===== src/rtl/hazard_tnew_tracker_if.sv =====
// hazard_tnew_tracker_if
//   Groups the D-stage decoder fields feeding the hazard tracker and the
//   stall / forwarding-select outputs returned to the pipeline.
//   master : decoder / pipeline side (drives D fields, receives selects)
//   slave  : hazard_tnew_tracker side
//   D fields   : rs_d, rt_d, use_rs_d, use_rt_d, tuse_rs_d, tuse_rt_d,
//                we_d, wa_d, tnew_d, md_start_d, md_div_d, md_use_d
//   Results    : stall, fwd_rs_d, fwd_rt_d, fwd_rs_e, fwd_rt_e, md_busy
interface hazard_tnew_tracker_if #(
    parameter int unsigned NSTAGE = 3,
    parameter int unsigned TW     = 2,
    parameter int unsigned SW     = $clog2(NSTAGE + 1)
);
    logic [4:0]    rs_d;
    logic [4:0]    rt_d;
    logic          use_rs_d;
    logic          use_rt_d;
    logic [TW-1:0] tuse_rs_d;
    logic [TW-1:0] tuse_rt_d;
    logic          we_d;
    logic [4:0]    wa_d;
    logic [TW-1:0] tnew_d;
    logic          md_start_d;
    logic          md_div_d;
    logic          md_use_d;

    logic          stall;
    logic [SW-1:0] fwd_rs_d;
    logic [SW-1:0] fwd_rt_d;
    logic [SW-1:0] fwd_rs_e;
    logic [SW-1:0] fwd_rt_e;
    logic          md_busy;

    modport master (
        output rs_d, rt_d, use_rs_d, use_rt_d, tuse_rs_d, tuse_rt_d,
        output we_d, wa_d, tnew_d, md_start_d, md_div_d, md_use_d,
        input  stall, fwd_rs_d, fwd_rt_d, fwd_rs_e, fwd_rt_e, md_busy
    );

    modport slave (
        input  rs_d, rt_d, use_rs_d, use_rt_d, tuse_rs_d, tuse_rt_d,
        input  we_d, wa_d, tnew_d, md_start_d, md_div_d, md_use_d,
        output stall, fwd_rs_d, fwd_rt_d, fwd_rs_e, fwd_rt_e, md_busy
    );
endinterface


===== src/rtl/hazard_tnew_tracker.sv =====
// hazard_tnew_tracker
//   Tracks every in-flight register write in a descriptor shift register (one
//   entry per post-decode stage, 1=E .. NSTAGE) with a Tnew countdown, and
//   derives the D-stage stall plus D/E forwarding selects. Optionally tracks
//   multiply/divide occupancy.
//   Ports:
//     clk   : rising-edge clock
//     reset : asynchronous, active-low
//     bus   : hazard_tnew_tracker_if.slave (D fields in, stall/fwd/md_busy out)
//   Configuration:
//     HAZARD_MDU_EN defined   -> MDU busy counter and MDU stall are built.
//     HAZARD_MDU_EN undefined -> md_* inputs ignored, md_busy tied low.
//   Note: MUL_LAT must not exceed DIV_LAT (counter is sized for DIV_LAT).
module hazard_tnew_tracker #(
    parameter int unsigned NSTAGE  = 3,
    parameter int unsigned TW      = 2,
    parameter int unsigned SW      = $clog2(NSTAGE + 1),
    parameter int unsigned MUL_LAT = 5,
    parameter int unsigned DIV_LAT = 10
) (
    input  logic                 clk,
    input  logic                 reset,
    hazard_tnew_tracker_if.slave bus
);
    localparam int unsigned CW = $clog2(DIV_LAT + 1);

    // Descriptor shift register, index 1 = E stage
    logic [NSTAGE:1] r_valid;
    logic [NSTAGE:1] r_we;
    logic [4:0]      r_wa   [1:NSTAGE];
    logic [TW-1:0]   r_tnew [1:NSTAGE];
    // Source registers of the instruction in E (stage 1 only)
    logic [4:0]      r_rs_e;
    logic [4:0]      r_rt_e;

    logic            w_stall;
    logic            w_stall_rs;
    logic            w_stall_rt;
    logic            w_stall_md;
    logic            w_md_busy;
    logic [NSTAGE:1] w_live;
    logic [SW-1:0]   w_fwd_rs_d;
    logic [SW-1:0]   w_fwd_rt_d;
    logic [SW-1:0]   w_fwd_rs_e;
    logic [SW-1:0]   w_fwd_rt_e;

    // A stage can only ever match a non-zero source when it writes a
    // non-zero destination, so the r!=0 test folds into the descriptor.
    always_comb begin
        w_live = '0;
        for (int k = 1; k <= NSTAGE; k++) begin
            w_live[k] = r_valid[k] & r_we[k] & (r_wa[k] != 5'd0);
        end
    end

    // D-stage selects and stall: walk oldest to youngest so the youngest
    // (lowest-indexed) match is the one left standing.
    always_comb begin
        w_fwd_rs_d = '0;
        w_fwd_rt_d = '0;
        w_stall_rs = 1'b0;
        w_stall_rt = 1'b0;
        for (int k = NSTAGE; k >= 1; k--) begin
            if (w_live[k] && (r_wa[k] == bus.rs_d)) begin
                w_fwd_rs_d = (r_tnew[k] == '0) ? SW'(k) : '0;
                w_stall_rs = bus.use_rs_d && (r_tnew[k] > bus.tuse_rs_d);
            end
            if (w_live[k] && (r_wa[k] == bus.rt_d)) begin
                w_fwd_rt_d = (r_tnew[k] == '0) ? SW'(k) : '0;
                w_stall_rt = bus.use_rt_d && (r_tnew[k] > bus.tuse_rt_d);
            end
        end
    end

    // E-stage selects: only stages past E whose result already exists count.
    always_comb begin
        w_fwd_rs_e = '0;
        w_fwd_rt_e = '0;
        for (int k = NSTAGE; k >= 2; k--) begin
            if (w_live[k] && (r_tnew[k] == '0) && (r_wa[k] == r_rs_e)) begin
                w_fwd_rs_e = SW'(k);
            end
            if (w_live[k] && (r_tnew[k] == '0) && (r_wa[k] == r_rt_e)) begin
                w_fwd_rt_e = SW'(k);
            end
        end
    end

    assign w_stall = w_stall_rs | w_stall_rt | w_stall_md;

    // Stage 1 takes the D descriptor or an all-zero bubble; older stages
    // shift with a saturating Tnew countdown. Stage NSTAGE falls off the end.
    always_ff @(posedge clk or negedge reset) begin
        if (!reset) begin
            r_valid <= '0;
            r_we    <= '0;
            r_rs_e  <= '0;
            r_rt_e  <= '0;
            for (int k = 1; k <= NSTAGE; k++) begin
                r_wa[k]   <= '0;
                r_tnew[k] <= '0;
            end
        end else begin
            r_valid[1] <= ~w_stall;
            r_we[1]    <= bus.we_d & ~w_stall;
            r_wa[1]    <= w_stall ? 5'd0 : bus.wa_d;
            r_tnew[1]  <= w_stall ? '0 : bus.tnew_d;
            r_rs_e     <= w_stall ? 5'd0 : bus.rs_d;
            r_rt_e     <= w_stall ? 5'd0 : bus.rt_d;
            for (int k = 2; k <= NSTAGE; k++) begin
                r_valid[k] <= r_valid[k-1];
                r_we[k]    <= r_we[k-1];
                r_wa[k]    <= r_wa[k-1];
                r_tnew[k]  <= (r_tnew[k-1] != '0) ? (r_tnew[k-1] - TW'(1)) : '0;
            end
        end
    end

`ifdef HAZARD_MDU_EN
    logic          r_md_start_e;
    logic          r_md_div_e;
    logic [CW-1:0] r_md_cnt;
    logic          w_md_start_e;

    assign w_md_start_e = r_valid[1] & r_md_start_e;

    // The cycle a start sits in E already counts as busy; the counter
    // covers the LAT cycles after it leaves E.
    always_ff @(posedge clk or negedge reset) begin
        if (!reset) begin
            r_md_start_e <= 1'b0;
            r_md_div_e   <= 1'b0;
            r_md_cnt     <= '0;
        end else begin
            r_md_start_e <= bus.md_start_d & ~w_stall;
            r_md_div_e   <= bus.md_div_d & ~w_stall;
            if (w_md_start_e) begin
                r_md_cnt <= r_md_div_e ? CW'(DIV_LAT) : CW'(MUL_LAT);
            end else if (r_md_cnt != '0) begin
                r_md_cnt <= r_md_cnt - CW'(1);
            end
        end
    end

    assign w_md_busy  = (r_md_cnt != '0) | w_md_start_e;
    assign w_stall_md = (bus.md_use_d | bus.md_start_d) & w_md_busy;
`else
    logic w_unused_md;
    assign w_unused_md = ^{bus.md_start_d, bus.md_div_d, bus.md_use_d, CW'(MUL_LAT)};
    assign w_md_busy   = 1'b0;
    assign w_stall_md  = 1'b0;
`endif

    assign bus.stall    = w_stall;
    assign bus.fwd_rs_d = w_fwd_rs_d;
    assign bus.fwd_rt_d = w_fwd_rt_d;
    assign bus.fwd_rs_e = w_fwd_rs_e;
    assign bus.fwd_rt_e = w_fwd_rt_e;
    assign bus.md_busy  = w_md_busy;
endmodule

===== src/flat_wrapper.sv =====
// flat-port wrapper written by rule: the top's interface ports become plain ports
module hazard_tnew_tracker_flat 
#(
    parameter int unsigned NSTAGE  = 3,
    parameter int unsigned TW      = 2,
    parameter int unsigned SW      = $clog2(NSTAGE + 1),
    parameter int unsigned MUL_LAT = 5,
    parameter int unsigned DIV_LAT = 10
)
  (clk, reset, bus_rs_d, bus_rt_d, bus_use_rs_d, bus_use_rt_d, bus_tuse_rs_d, bus_tuse_rt_d, bus_we_d, bus_wa_d, bus_tnew_d, bus_md_start_d, bus_md_div_d, bus_md_use_d, bus_stall, bus_fwd_rs_d, bus_fwd_rt_d, bus_fwd_rs_e, bus_fwd_rt_e, bus_md_busy);
  hazard_tnew_tracker_if #(.NSTAGE(NSTAGE), .TW(TW), .SW(SW)) bus_i ();
  input  logic clk;
  input  logic reset;
  input wire logic [$bits(bus_i.rs_d)-1:0] bus_rs_d;
  input wire logic [$bits(bus_i.rt_d)-1:0] bus_rt_d;
  input wire logic [$bits(bus_i.use_rs_d)-1:0] bus_use_rs_d;
  input wire logic [$bits(bus_i.use_rt_d)-1:0] bus_use_rt_d;
  input wire logic [$bits(bus_i.tuse_rs_d)-1:0] bus_tuse_rs_d;
  input wire logic [$bits(bus_i.tuse_rt_d)-1:0] bus_tuse_rt_d;
  input wire logic [$bits(bus_i.we_d)-1:0] bus_we_d;
  input wire logic [$bits(bus_i.wa_d)-1:0] bus_wa_d;
  input wire logic [$bits(bus_i.tnew_d)-1:0] bus_tnew_d;
  input wire logic [$bits(bus_i.md_start_d)-1:0] bus_md_start_d;
  input wire logic [$bits(bus_i.md_div_d)-1:0] bus_md_div_d;
  input wire logic [$bits(bus_i.md_use_d)-1:0] bus_md_use_d;
  output wire logic [$bits(bus_i.stall)-1:0] bus_stall;
  output wire logic [$bits(bus_i.fwd_rs_d)-1:0] bus_fwd_rs_d;
  output wire logic [$bits(bus_i.fwd_rt_d)-1:0] bus_fwd_rt_d;
  output wire logic [$bits(bus_i.fwd_rs_e)-1:0] bus_fwd_rs_e;
  output wire logic [$bits(bus_i.fwd_rt_e)-1:0] bus_fwd_rt_e;
  output wire logic [$bits(bus_i.md_busy)-1:0] bus_md_busy;
  assign bus_i.rs_d = bus_rs_d;
  assign bus_i.rt_d = bus_rt_d;
  assign bus_i.use_rs_d = bus_use_rs_d;
  assign bus_i.use_rt_d = bus_use_rt_d;
  assign bus_i.tuse_rs_d = bus_tuse_rs_d;
  assign bus_i.tuse_rt_d = bus_tuse_rt_d;
  assign bus_i.we_d = bus_we_d;
  assign bus_i.wa_d = bus_wa_d;
  assign bus_i.tnew_d = bus_tnew_d;
  assign bus_i.md_start_d = bus_md_start_d;
  assign bus_i.md_div_d = bus_md_div_d;
  assign bus_i.md_use_d = bus_md_use_d;
  assign bus_stall = bus_i.stall;
  assign bus_fwd_rs_d = bus_i.fwd_rs_d;
  assign bus_fwd_rt_d = bus_i.fwd_rt_d;
  assign bus_fwd_rs_e = bus_i.fwd_rs_e;
  assign bus_fwd_rt_e = bus_i.fwd_rt_e;
  assign bus_md_busy = bus_i.md_busy;
  hazard_tnew_tracker #(.NSTAGE(NSTAGE), .TW(TW), .SW(SW), .MUL_LAT(MUL_LAT), .DIV_LAT(DIV_LAT)) u_core (.clk(clk), .reset(reset), .bus(bus_i));
endmodule

===== config.mk =====
export PLATFORM = ihp-sg13g2
export DESIGN_NAME = hazard_tnew_tracker_flat
export DESIGN_NICKNAME = d
export VERILOG_FILES = /design/src/rtl/hazard_tnew_tracker_if.sv /design/src/rtl/hazard_tnew_tracker.sv /design/src/flat_wrapper.sv
export SDC_FILE = /design/constraint.sdc
export NUM_CORES = 1
export LEC_CHECK = 0
export BUFFER_PORTS_ARGS = -buffer_cell sg13g2_buf_2
export CAP_MARGIN = 20
export CORE_UTILIZATION = 55
export CTS_CLUSTER_SIZE = 7
export DETAILED_ROUTE_END_ITERATION = 10
export GPL_TIMING_DRIVEN = 1
export PLACE_DENSITY = 0.8
export SYNTH_ARGS = -nofsm -noshare
export SYNTH_HDL_FRONTEND = slang
export SYNTH_SLANG_ARGS = --single-unit

===== constraint.sdc =====
create_clock -name clk -period 1.4 [get_ports clk]
set_input_delay 0.14 -clock clk [delete_from_list [all_inputs] [get_ports clk]]
set_output_delay 0.14 -clock clk [all_outputs]
set_load 0.005 [all_outputs]

==> results.txt, run 1 <==
The worst hold path terminates at u_core.r_wa[14]$_DFF_PN0_. The signal on the critical path passes through or4_1 -> o21ai_1 -> buf_2 -> nor4_2 -> buf_2 -> nand2_1 -> o21ai_1 -> buf_2. The count of buffers from port buffering came out at 34. The largest voltage drop on the vdd net is 0.00579 V.

The gate count after technology mapping is 224. Power comes to 2.27 mW. The final reports fail on negative setup slack. Of all nets on the critical path, the largest fanout is 4. Detailed placement finished with a half-perimeter wire length of 5.65 mm.

The launch point of the worst hold path is bus_wa_d[4]. The initial antenna violation count came out at 0. The category of the worst setup path launch point is a register. The total number of vias came out at 1725.

The detailed-route vias per instance came out at 5.34. The ratio of final minimum period to clock period is 104%. Cell internal power was estimated by the tool at 1.85 mW.

The chip height came out at 119 um. When the netlist entered floorplanning its net count stood at 253. The largest buffer count on any clock path is 2.

The reg-to-reg setup timing slack came out at -0.05 ns. The initial standard-cell utilization of the core came out at 58.2%. After detailed routing, the average wire length per cell comes to 22.8 um. The fmax came out at 684 MHz. The flow ran to the end, but the final reports show violations. The number of max-slew violations in the final report came out at 0. The synthesized netlist occupies a cell area of 3860 sq um. The number of design rule violations left after detail routing is 0. The terminus of the critical flop-to-flop path is u_core.r_rs_e[4]$_DFF_PN0_. The portion of total power attributed to the clock network came out at 21.0%. The global-route usage over all layers is 7.37%.

The part of the power in combinational logic came out at 12.6%. The number of CTS-inserted buffers is 9. The total count of hold-check failures in the final report came out at 0. After Yosys synthesis, and, or, nand and nor cells account for 21.9% of the synthesized area. The die covers 14100 sq um. The post-CTS clock slew at the launch and capture registers of the worst setup and hold paths came out at 0.04 ns. The number of max-fanout violations in the final report came to 0. The number of tap cells inserted came out at 0. The aggregate routed wire length came out at 7.36 mm. The Yosys warning count came out at 1. Setup repair after global routing could not meet its margin everywhere.

Counting tap cells, the placed design contains a total of 299 instances. STA puts the critical path data required time at 1.26 ns. The clock tree skew after final layout is 0.00635 ns. The floorplan core area is 6630 sq um. The first detailed-routing pass ran for 4 iterations. The area growth from synthesis to layout is 26.8%.

Cells fill 73.8% of the core in the end. The insertion delay to the later sink of the worst-skew pair came out at 0.22 ns. The Metal3 track demand over resource is 11.0%. CTS placed an instance of sg13g2_buf_4 at the clock tree root. The worst-case headroom to the max-slew limit is 89.8%. For this run, the slowest stage of the critical path takes 0.25 ns.

The transition time at the pin with the least slew margin came out at 0.256 ns. On the critical path, the stage with the largest delay is an instance of sg13g2_nor4_2. The post-placement worst setup slack is -0.0122 ns. The number of diodes added for antenna fixing is 0.

Per report_power, the sequential group accounts for 66.4% of the total. The width of the chip came out at 119 um. The first global-routing pass estimated 11.2 mm of wire. For this design, the sink count on the clock tree is 37.

The number of H-tree levels is 3. The complex-gate fraction of the synthesized area is 5.73%. For this design the top-level I/O count stands at 39. The sum of routed wire segments on Metal2 came out at 4.27 mm. The synthesis-stage register bit count is 37. Routability-driven placement finished with a final weighted congestion of 0.487. After synthesis, the netlist uses 31 different library cells. The number of nets still failing antenna checks after routing came out at 0. Hold timing on the final database bottoms out at a slack of 0.0659 ns. The standby leakage power is 140 nW. The worst-case setup margin in the final layout came out at -0.0624 ns.

The length in cells of the worst reg-to-reg path came out at 10. The portion of synthesized area spent on multiplexers is 0.940%. The routing usage on Metal4 came out at 0%. The total setup violations reported at the end of the flow is 22.

The critical path data arrival time came out at 1.32 ns. The number of maximum-capacitance constraint violations came out at 0. The share of synthesized area occupied by flip-flops and latches came out at 46.9%. By instance count, the cell type seen most on the critical path is sg13g2_buf_2. The dominant combinational cell family by area after synthesis is simple AND/OR/NAND/NOR gates. The tightest min-delay check is of the input port to register type. The fraction of layout cells with a size suffix above 1 is 32.8%.

After the flow finishes, the layout carries non-filler instances totaling 323. The setup path with the least slack is of type register to output pin. The shortest clock period the worst path allows after layout is 1.46 ns.

The routed length on Metal3 came out at 2.92 mm. For this block, the initial DRC count from the detailed router was 44. Tracing the worst setup path back leads to its startpoint at u_core.r_wa[13]$_DFF_PN0_. The global routing usage on Metal2 is 19.5%.

Summed over all layers, the global routing overflow is 0. In this run the most used layer during global routing was Metal2. The final-stage net count is 351. For this design the ratio of total power to cell area is 463 nW/um^2.

The net switching component of the power came out at 0.414 mW. The xor/xnor cell area share of the yosys netlist came out at 18.4%. The hold-critical path depth is 3. The routed wire length on Metal4 is 170 um. The placement row count is 21.

In this run the critical register-to-register path is launched from u_core.r_wa[13]$_DFF_PN0_. Net switching is 18.3% of the power. The worst setup path is captured at an output pin.

The maximum number of pins on one net before global-route repair came out at 9. The mean post-synth cell area is 17.2 sq um. TritonCTS built the clock tree. The number of global-route vias before repair is 1812.
-- placed cells by master, fill, tap and decap left out, drive strengths merged --
master	netlist	layout
or2	2	2
a21oi	10	10
nand3	6	6
xor2	28	28
inv	26	29
nor4	7	7
xnor2	21	21
and4	1	1
o21ai	4	4
a22oi	2	2
nand4	4	4
and2	4	4
nand3b	1	1
nand2b	4	4
tielo	1	1
buf	5	101
nand2	14	14
a21o	3	3
nor2	6	6
nor2b	8	8
a221oi	2	2
or4	1	1
nor3	25	25
dfrbpq	37	37
mux2	2	2
-- cells in the mapped netlist --
master            n  area, sq um
sg13g2_a21oi_1    9         81.6
sg13g2_xor2_1    28          406
sg13g2_nand4_1    4         43.5
sg13g2_nor2_1     6         43.5
sg13g2_buf_4      1         14.5
sg13g2_or4_1      1         14.5
sg13g2_nand2b_1   4         36.3
sg13g2_xnor2_1   21          305
sg13g2_buf_2      2         18.1
sg13g2_nand3_1    6         54.4
sg13g2_or2_1      2         18.1
sg13g2_buf_1      1         7.26
sg13g2_a22oi_1    2         21.7
sg13g2_mux2_1     2         36.3
sg13g2_nor4_2     2         43.5
sg13g2_a21o_1     3         38.1
sg13g2_a21oi_2    1         14.5
sg13g2_o21ai_1    4         36.3
sg13g2_and2_1     4         36.3
sg13g2_nand3b_1   1         12.7
sg13g2_nor3_2    10          163
sg13g2_nor3_1    15          136
sg13g2_tielo      1         7.26
sg13g2_inv_1     26          142
sg13g2_dfrbpq_1  37         1810
sg13g2_buf_16     1         45.4
sg13g2_a221oi_1   2         29.0
sg13g2_and4_1     1         14.5
sg13g2_nor4_1     5         54.4
sg13g2_nor2b_1    8         72.6
sg13g2_nand2_1   14          102
-- state kept, by name (all words and copies together), names as in the netlist --
| signal | flops |
|---|---|
| u_core.r_rs_e | 5 |
| u_core.r_rt_e | 5 |
| u_core.r_tnew | 6 |
| u_core.r_valid | 3 |
| u_core.r_wa | 15 |
| u_core.r_we | 3 |
-- layout make-up --
class                           instances  area (sq um)
Timing Repair Buffer                   92           822
Sequential cell                        37          1830
Clock inverter                          3          16.3
Multi-Input combinational cell        155          1940
Fill cell                             302          1730
Tie cell                                1          7.26
Inverter                               26           142
Clock buffer                            9           131
-- metrics by stage --
step           instance area, sq um  setup TNS (ns)
2_1_floorplan                  3860               0
3_3_place_gp                   4480               0
3_5_place_dp                   4480         -0.0988
4_1_cts                        4840          -0.152
5_1_grt                        4900           -3.20
6_report                       4900          -0.855
-- how the worst max path moves through the flow --
stage                                       to  slack, ns  cells after the start
floorplan           u_core.r_rs_e[0]$_DFF_PN0_       0.14                      8
global placement     u_core.r_wa[14]$_DFF_PN0_      0.009                      8
detailed placement  u_core.r_rt_e[2]$_DFF_PN0_      -0.01                      8
CTS                                  bus_stall      -0.06                      9
global route                         bus_stall      -0.17                      7
finish                         bus_fwd_rs_d[0]      -0.06                      8
-- power by group through the flow --
stage          clock, mW  sequential [mW]  combinational, mW
6_report           0.475             1.50              0.286
2_1_floorplan          0             1.50              0.144
3_5_place_dp           0             1.51              0.254
4_1_cts            0.489             1.50              0.275
5_1_grt            0.531             1.51              0.312
3_3_place_gp           0             1.51              0.245
-- kinds of logic (layout without fill, tap and decap cells) --
group / count (synthesis) / in the layout
compound gates: 21 / 21
xor+xnor: 49 / 49
buf+inv: 31 / 130
flops: 37 / 37
mux: 2 / 2
other cells: 1 / 1
simple gates: 83 / 83
-- worst max-delay path: cells and delay by family, from the launching register on --
kind | cells | cell delay, ns
and+or+nand+nor | 3 | 0.41
buffers and inverters | 3 | 0.36
DFF | 1 | 0.20
AOI/OAI and AO/OA | 2 | 0.13
-- timing repair --
action	in CTS	in global routing
pin swaps	7	15
setup buffers	10	6
endpoints found under the setup margin	26	28
gates resized for setup	32	9
cloned	0	0
hold buffers	0	0
-- routing by layer --
| layer | vias to the layer above | share of wire, % |
|---|---|---|
| Metal1 | 968 | - |
| Metal4 | 0 | 2.3 |
| Metal3 | 30 | 40 |
| Metal2 | 727 | 58 |
| Metal5 | - | 0 |
Power figures use the tool's default switching activity.
==> inputs of run 2 (changes only) <==
Settings changed: MAX_ROUTING_LAYER set to Metal4.
==> run 2 against run 1 <==
The flow still finishes with violations (negative setup slack). Power about the same. Global-route usage is 2.9 points higher. First-iteration DRC count grew 34%. Highest routed layer unchanged.
==> results.txt, run 2 (synthesis results as in run 1) <==
The slowest stage of the critical path is the sg13g2_dfrbpq_2 cell. The worst-case headroom to the max-slew limit is 89.9% (about the same). The count of hold-fix buffers inserted at cts is 0 (unchanged). The ratio of final minimum period to clock period is 105% (+0.22 points).

The number of CTS-inserted buffers is 9 (unchanged). The largest buffer count on any clock path is 2 (unchanged). The largest voltage drop on the vdd net is 0.00577 V (-0.29%). The total setup violations reported at the end of the flow came out at 22 (unchanged).

The final-stage net count came out at 351 (unchanged). The maximum fanout along the worst path is 6 (+2). The reg-to-reg setup timing slack came out at -0.06 ns (about the same). The peak per-stage delay on the critical path is 0.22 ns (-0.03 ns).

The count of buffers from port buffering came out at 34 (unchanged). The transition time at the pin with the least slew margin was 0.253 ns (-0.00216 ns). The largest registers in the layout are u_core.r_wa: 15 flops, u_core.r_tnew: 6 flops. The placement row count came out at 21 (unchanged).

The global-route wire length before repair was 11.3 mm (+0.38%). The number of diodes added for antenna fixing came to 0 (unchanged). The worst setup path is launched from a register. The startpoint identified for the worst hold timing path is bus_tnew_d[1]. The fraction of layout cells with a size suffix above 1 came to 32.8% (unchanged). The insertion delay to the later sink of the worst-skew pair was 0.23 ns (about the same).

The routed wire length on Metal4 came to 129 um (-24%). The number of max-fanout violations in the final report came out at 0 (unchanged). The power density normalized to cell area came out at 463 nW/um^2 (about the same). The hold-critical path depth came out at 3 (unchanged). The post-CTS clock slew at the launch and capture registers of the worst setup and hold paths is 0.04 ns (about the same). The die footprint came to 14100 sq um (unchanged).

TritonCTS built the clock tree. The checks that failed: negative setup slack. The worst hold path terminates at u_core.r_tnew[5]$_DFF_PN0_. The routed length on Metal3 was 2.90 mm (-0.65%). The sum of routed wire segments on Metal2 is 4.28 mm (+0.21%). The placed wire-length estimate after detailed placement is 5.65 mm (unchanged). The width of the chip came to 119 um (unchanged). Counting flops per register, the top entry is u_core.r_wa. The number of maximum-capacitance constraint violations is 0 (unchanged).

The residual overflow from global routing is 0 (unchanged). The highest metal layer with signal wires is Metal4. The first-iteration detailed-routing DRC count came out at 59 (+34%). The placed instance count is 299 (unchanged).

The length in cells of the worst reg-to-reg path is 10 (unchanged). The fmax is 682 MHz (-0.21%). The standby leakage power came out at 140 nW (unchanged). The mean routed wirelength per cell was 22.6 um (-0.68%). The critical path data arrival time came out at 1.33 ns (about the same).

The total negative slack for setup checks came out at -0.990 ns (-0.135 ns). The number of flip-flops in the largest register is 15 (unchanged). Setup repair after global routing could not meet its margin everywhere. The worst register-to-register path ends at u_core.r_rs_e[4]$_DFF_PN0_.

The number of global-route vias before repair was 1818 (+0.33%). The number of detailed-route iterations in the first pass came out at 4 (unchanged). The root buffer cell is sg13g2_buf_4.

The path class of the tightest hold or removal check is input port to register. The run finished, with violations left. STA classifies the critical path endpoint as an output pin.

The detailed-route vias per instance came out at 5.38 (+0.81%). The clock tree skew after final layout came to 0.00828 ns (+0.00193 ns). The number of H-tree levels is 3 (unchanged). The total clock sinks is 37 (unchanged). The maximum number of pins on one net before global-route repair is 9 (unchanged). In the layout the commonest cells are sg13g2_buf_2, sg13g2_buf_1, sg13g2_inv_1. The I/O pin count is 39 (unchanged). The initial standard-cell utilization of the core came out at 58.2% (unchanged). The final weighted congestion of routability-driven global placement is 0.602 (+24%). The number of max-slew violations in the final report is 0 (unchanged). The global-route usage over all layers is 10.3% (+2.9 points).

The number of cells in the finished layout apart from fillers came out at 323 (unchanged). The setup path with the least slack is of type register to output pin. The library cell used most frequently in the layout, excluding fill and tap cells, is sg13g2_buf_2.

The total count of hold-check failures in the final report came out at 0 (unchanged). The chip height is 119 um (unchanged). The number of tap cells inserted is 0 (unchanged). The number of design rule violations left after detail routing came out at 0 (unchanged). The floorplan core area was 6630 sq um (unchanged). The worst endpoint required time was 1.26 ns (about the same). The initial antenna violation count came out at 0 (unchanged). The total number of vias came out at 1739 (+0.81%).

The area added between synthesis and finish came out at 26.8% (unchanged). The worst-case setup margin in the final layout is -0.0655 ns (-0.00312 ns). The start of the worst register-to-register path is u_core.r_wa[7]$_DFF_PN0_. Traced cell by cell, the critical path runs through nor4_2 -> buf_1 -> a21o_1 -> a21oi_1 -> nand3b_1 -> buf_1 -> nand2_2 -> a21o_1 -> buf_2.

The aggregate routed wire length is 7.31 mm (-0.68%). The number of nets still failing antenna checks after routing came out at 0 (unchanged). The shortest clock period the worst path allows after layout is 1.47 ns (+0.00312 ns).
-- run 2: final cells by class --
| type | count | area [sq um] |
|---|---|---|
| Fill cell | 302 | 1730 |
| Inverter | 26 | 142 |
| Timing Repair Buffer | 92 | 822 |
| Clock inverter | 3 | 16.3 |
| Sequential cell | 37 | 1830 |
| Multi-Input combinational cell | 155 | 1940 |
| Tie cell | 1 | 7.26 |
| Clock buffer | 9 | 131 |
-- run 2: layer usage --
metal / vias to the layer above / global-route usage (%)
Metal3: 31 / 11.0
Metal5: - / -
Metal2: 740 / 19.5
Metal1: 968 / -
Metal4: 0 / 0
-- run 2: how the worst max path moves through the flow --
stage / from / to / slack (ns) / cells after the start
5_1_grt: u_core.r_wa[14]$_DFF_PN0_ / bus_stall / -0.17 / 7
4_1_cts: u_core.r_wa[14]$_DFF_PN0_ / bus_stall / -0.06 / 9
6_report: u_core.r_wa[0]$_DFF_PN0_ / bus_stall / -0.07 / 9
3_5_place_dp: u_core.r_wa[1]$_DFF_PN0_ / u_core.r_rt_e[2]$_DFF_PN0_ / -0.01 / 8
2_1_floorplan: u_core.r_wa[10]$_DFF_PN0_ / u_core.r_rs_e[0]$_DFF_PN0_ / 0.14 / 8
3_3_place_gp: u_core.r_wa[0]$_DFF_PN0_ / u_core.r_wa[14]$_DFF_PN0_ / 0.009 / 8
-- run 2: through the flow --
stage	hold slack, ns	total power, mW	util (%)	setup slack (ns)	instance area (sq um)
after floorplan	0.192	1.65	-	0.139	3860
after global placement	0.192	1.75	67.6	0.00926	4480
after detailed placement	0.196	1.76	67.6	-0.0122	4480
after CTS	0.0530	2.27	72.9	-0.0631	4840
after global routing	0.0462	2.35	73.8	-0.169	4900
final	0.0655	2.27	73.8	-0.0655	4900
-- run 2: critical path, delay by kind of cell (launching register included) --
kind / cells / cell delay, ns
simple gates: 3 / 0.32
compound gates: 3 / 0.30
buf+inv: 3 / 0.27
flops: 1 / 0.22
-- run 2: where the power goes --
group	switching, mW	internal (mW)
combinational	0.140	0.146
sequential	0.0411	1.46
clock	0.234	0.242
total	0.415	1.85
-- run 2: repair_timing --
item                                    in CTS  in global routing
endpoints found under the setup margin      26                 28
setup buffers                               10                  6
endpoints found under the hold margin        0                  0
pin swaps                                    7                 15
gates resized for setup                     32                  9
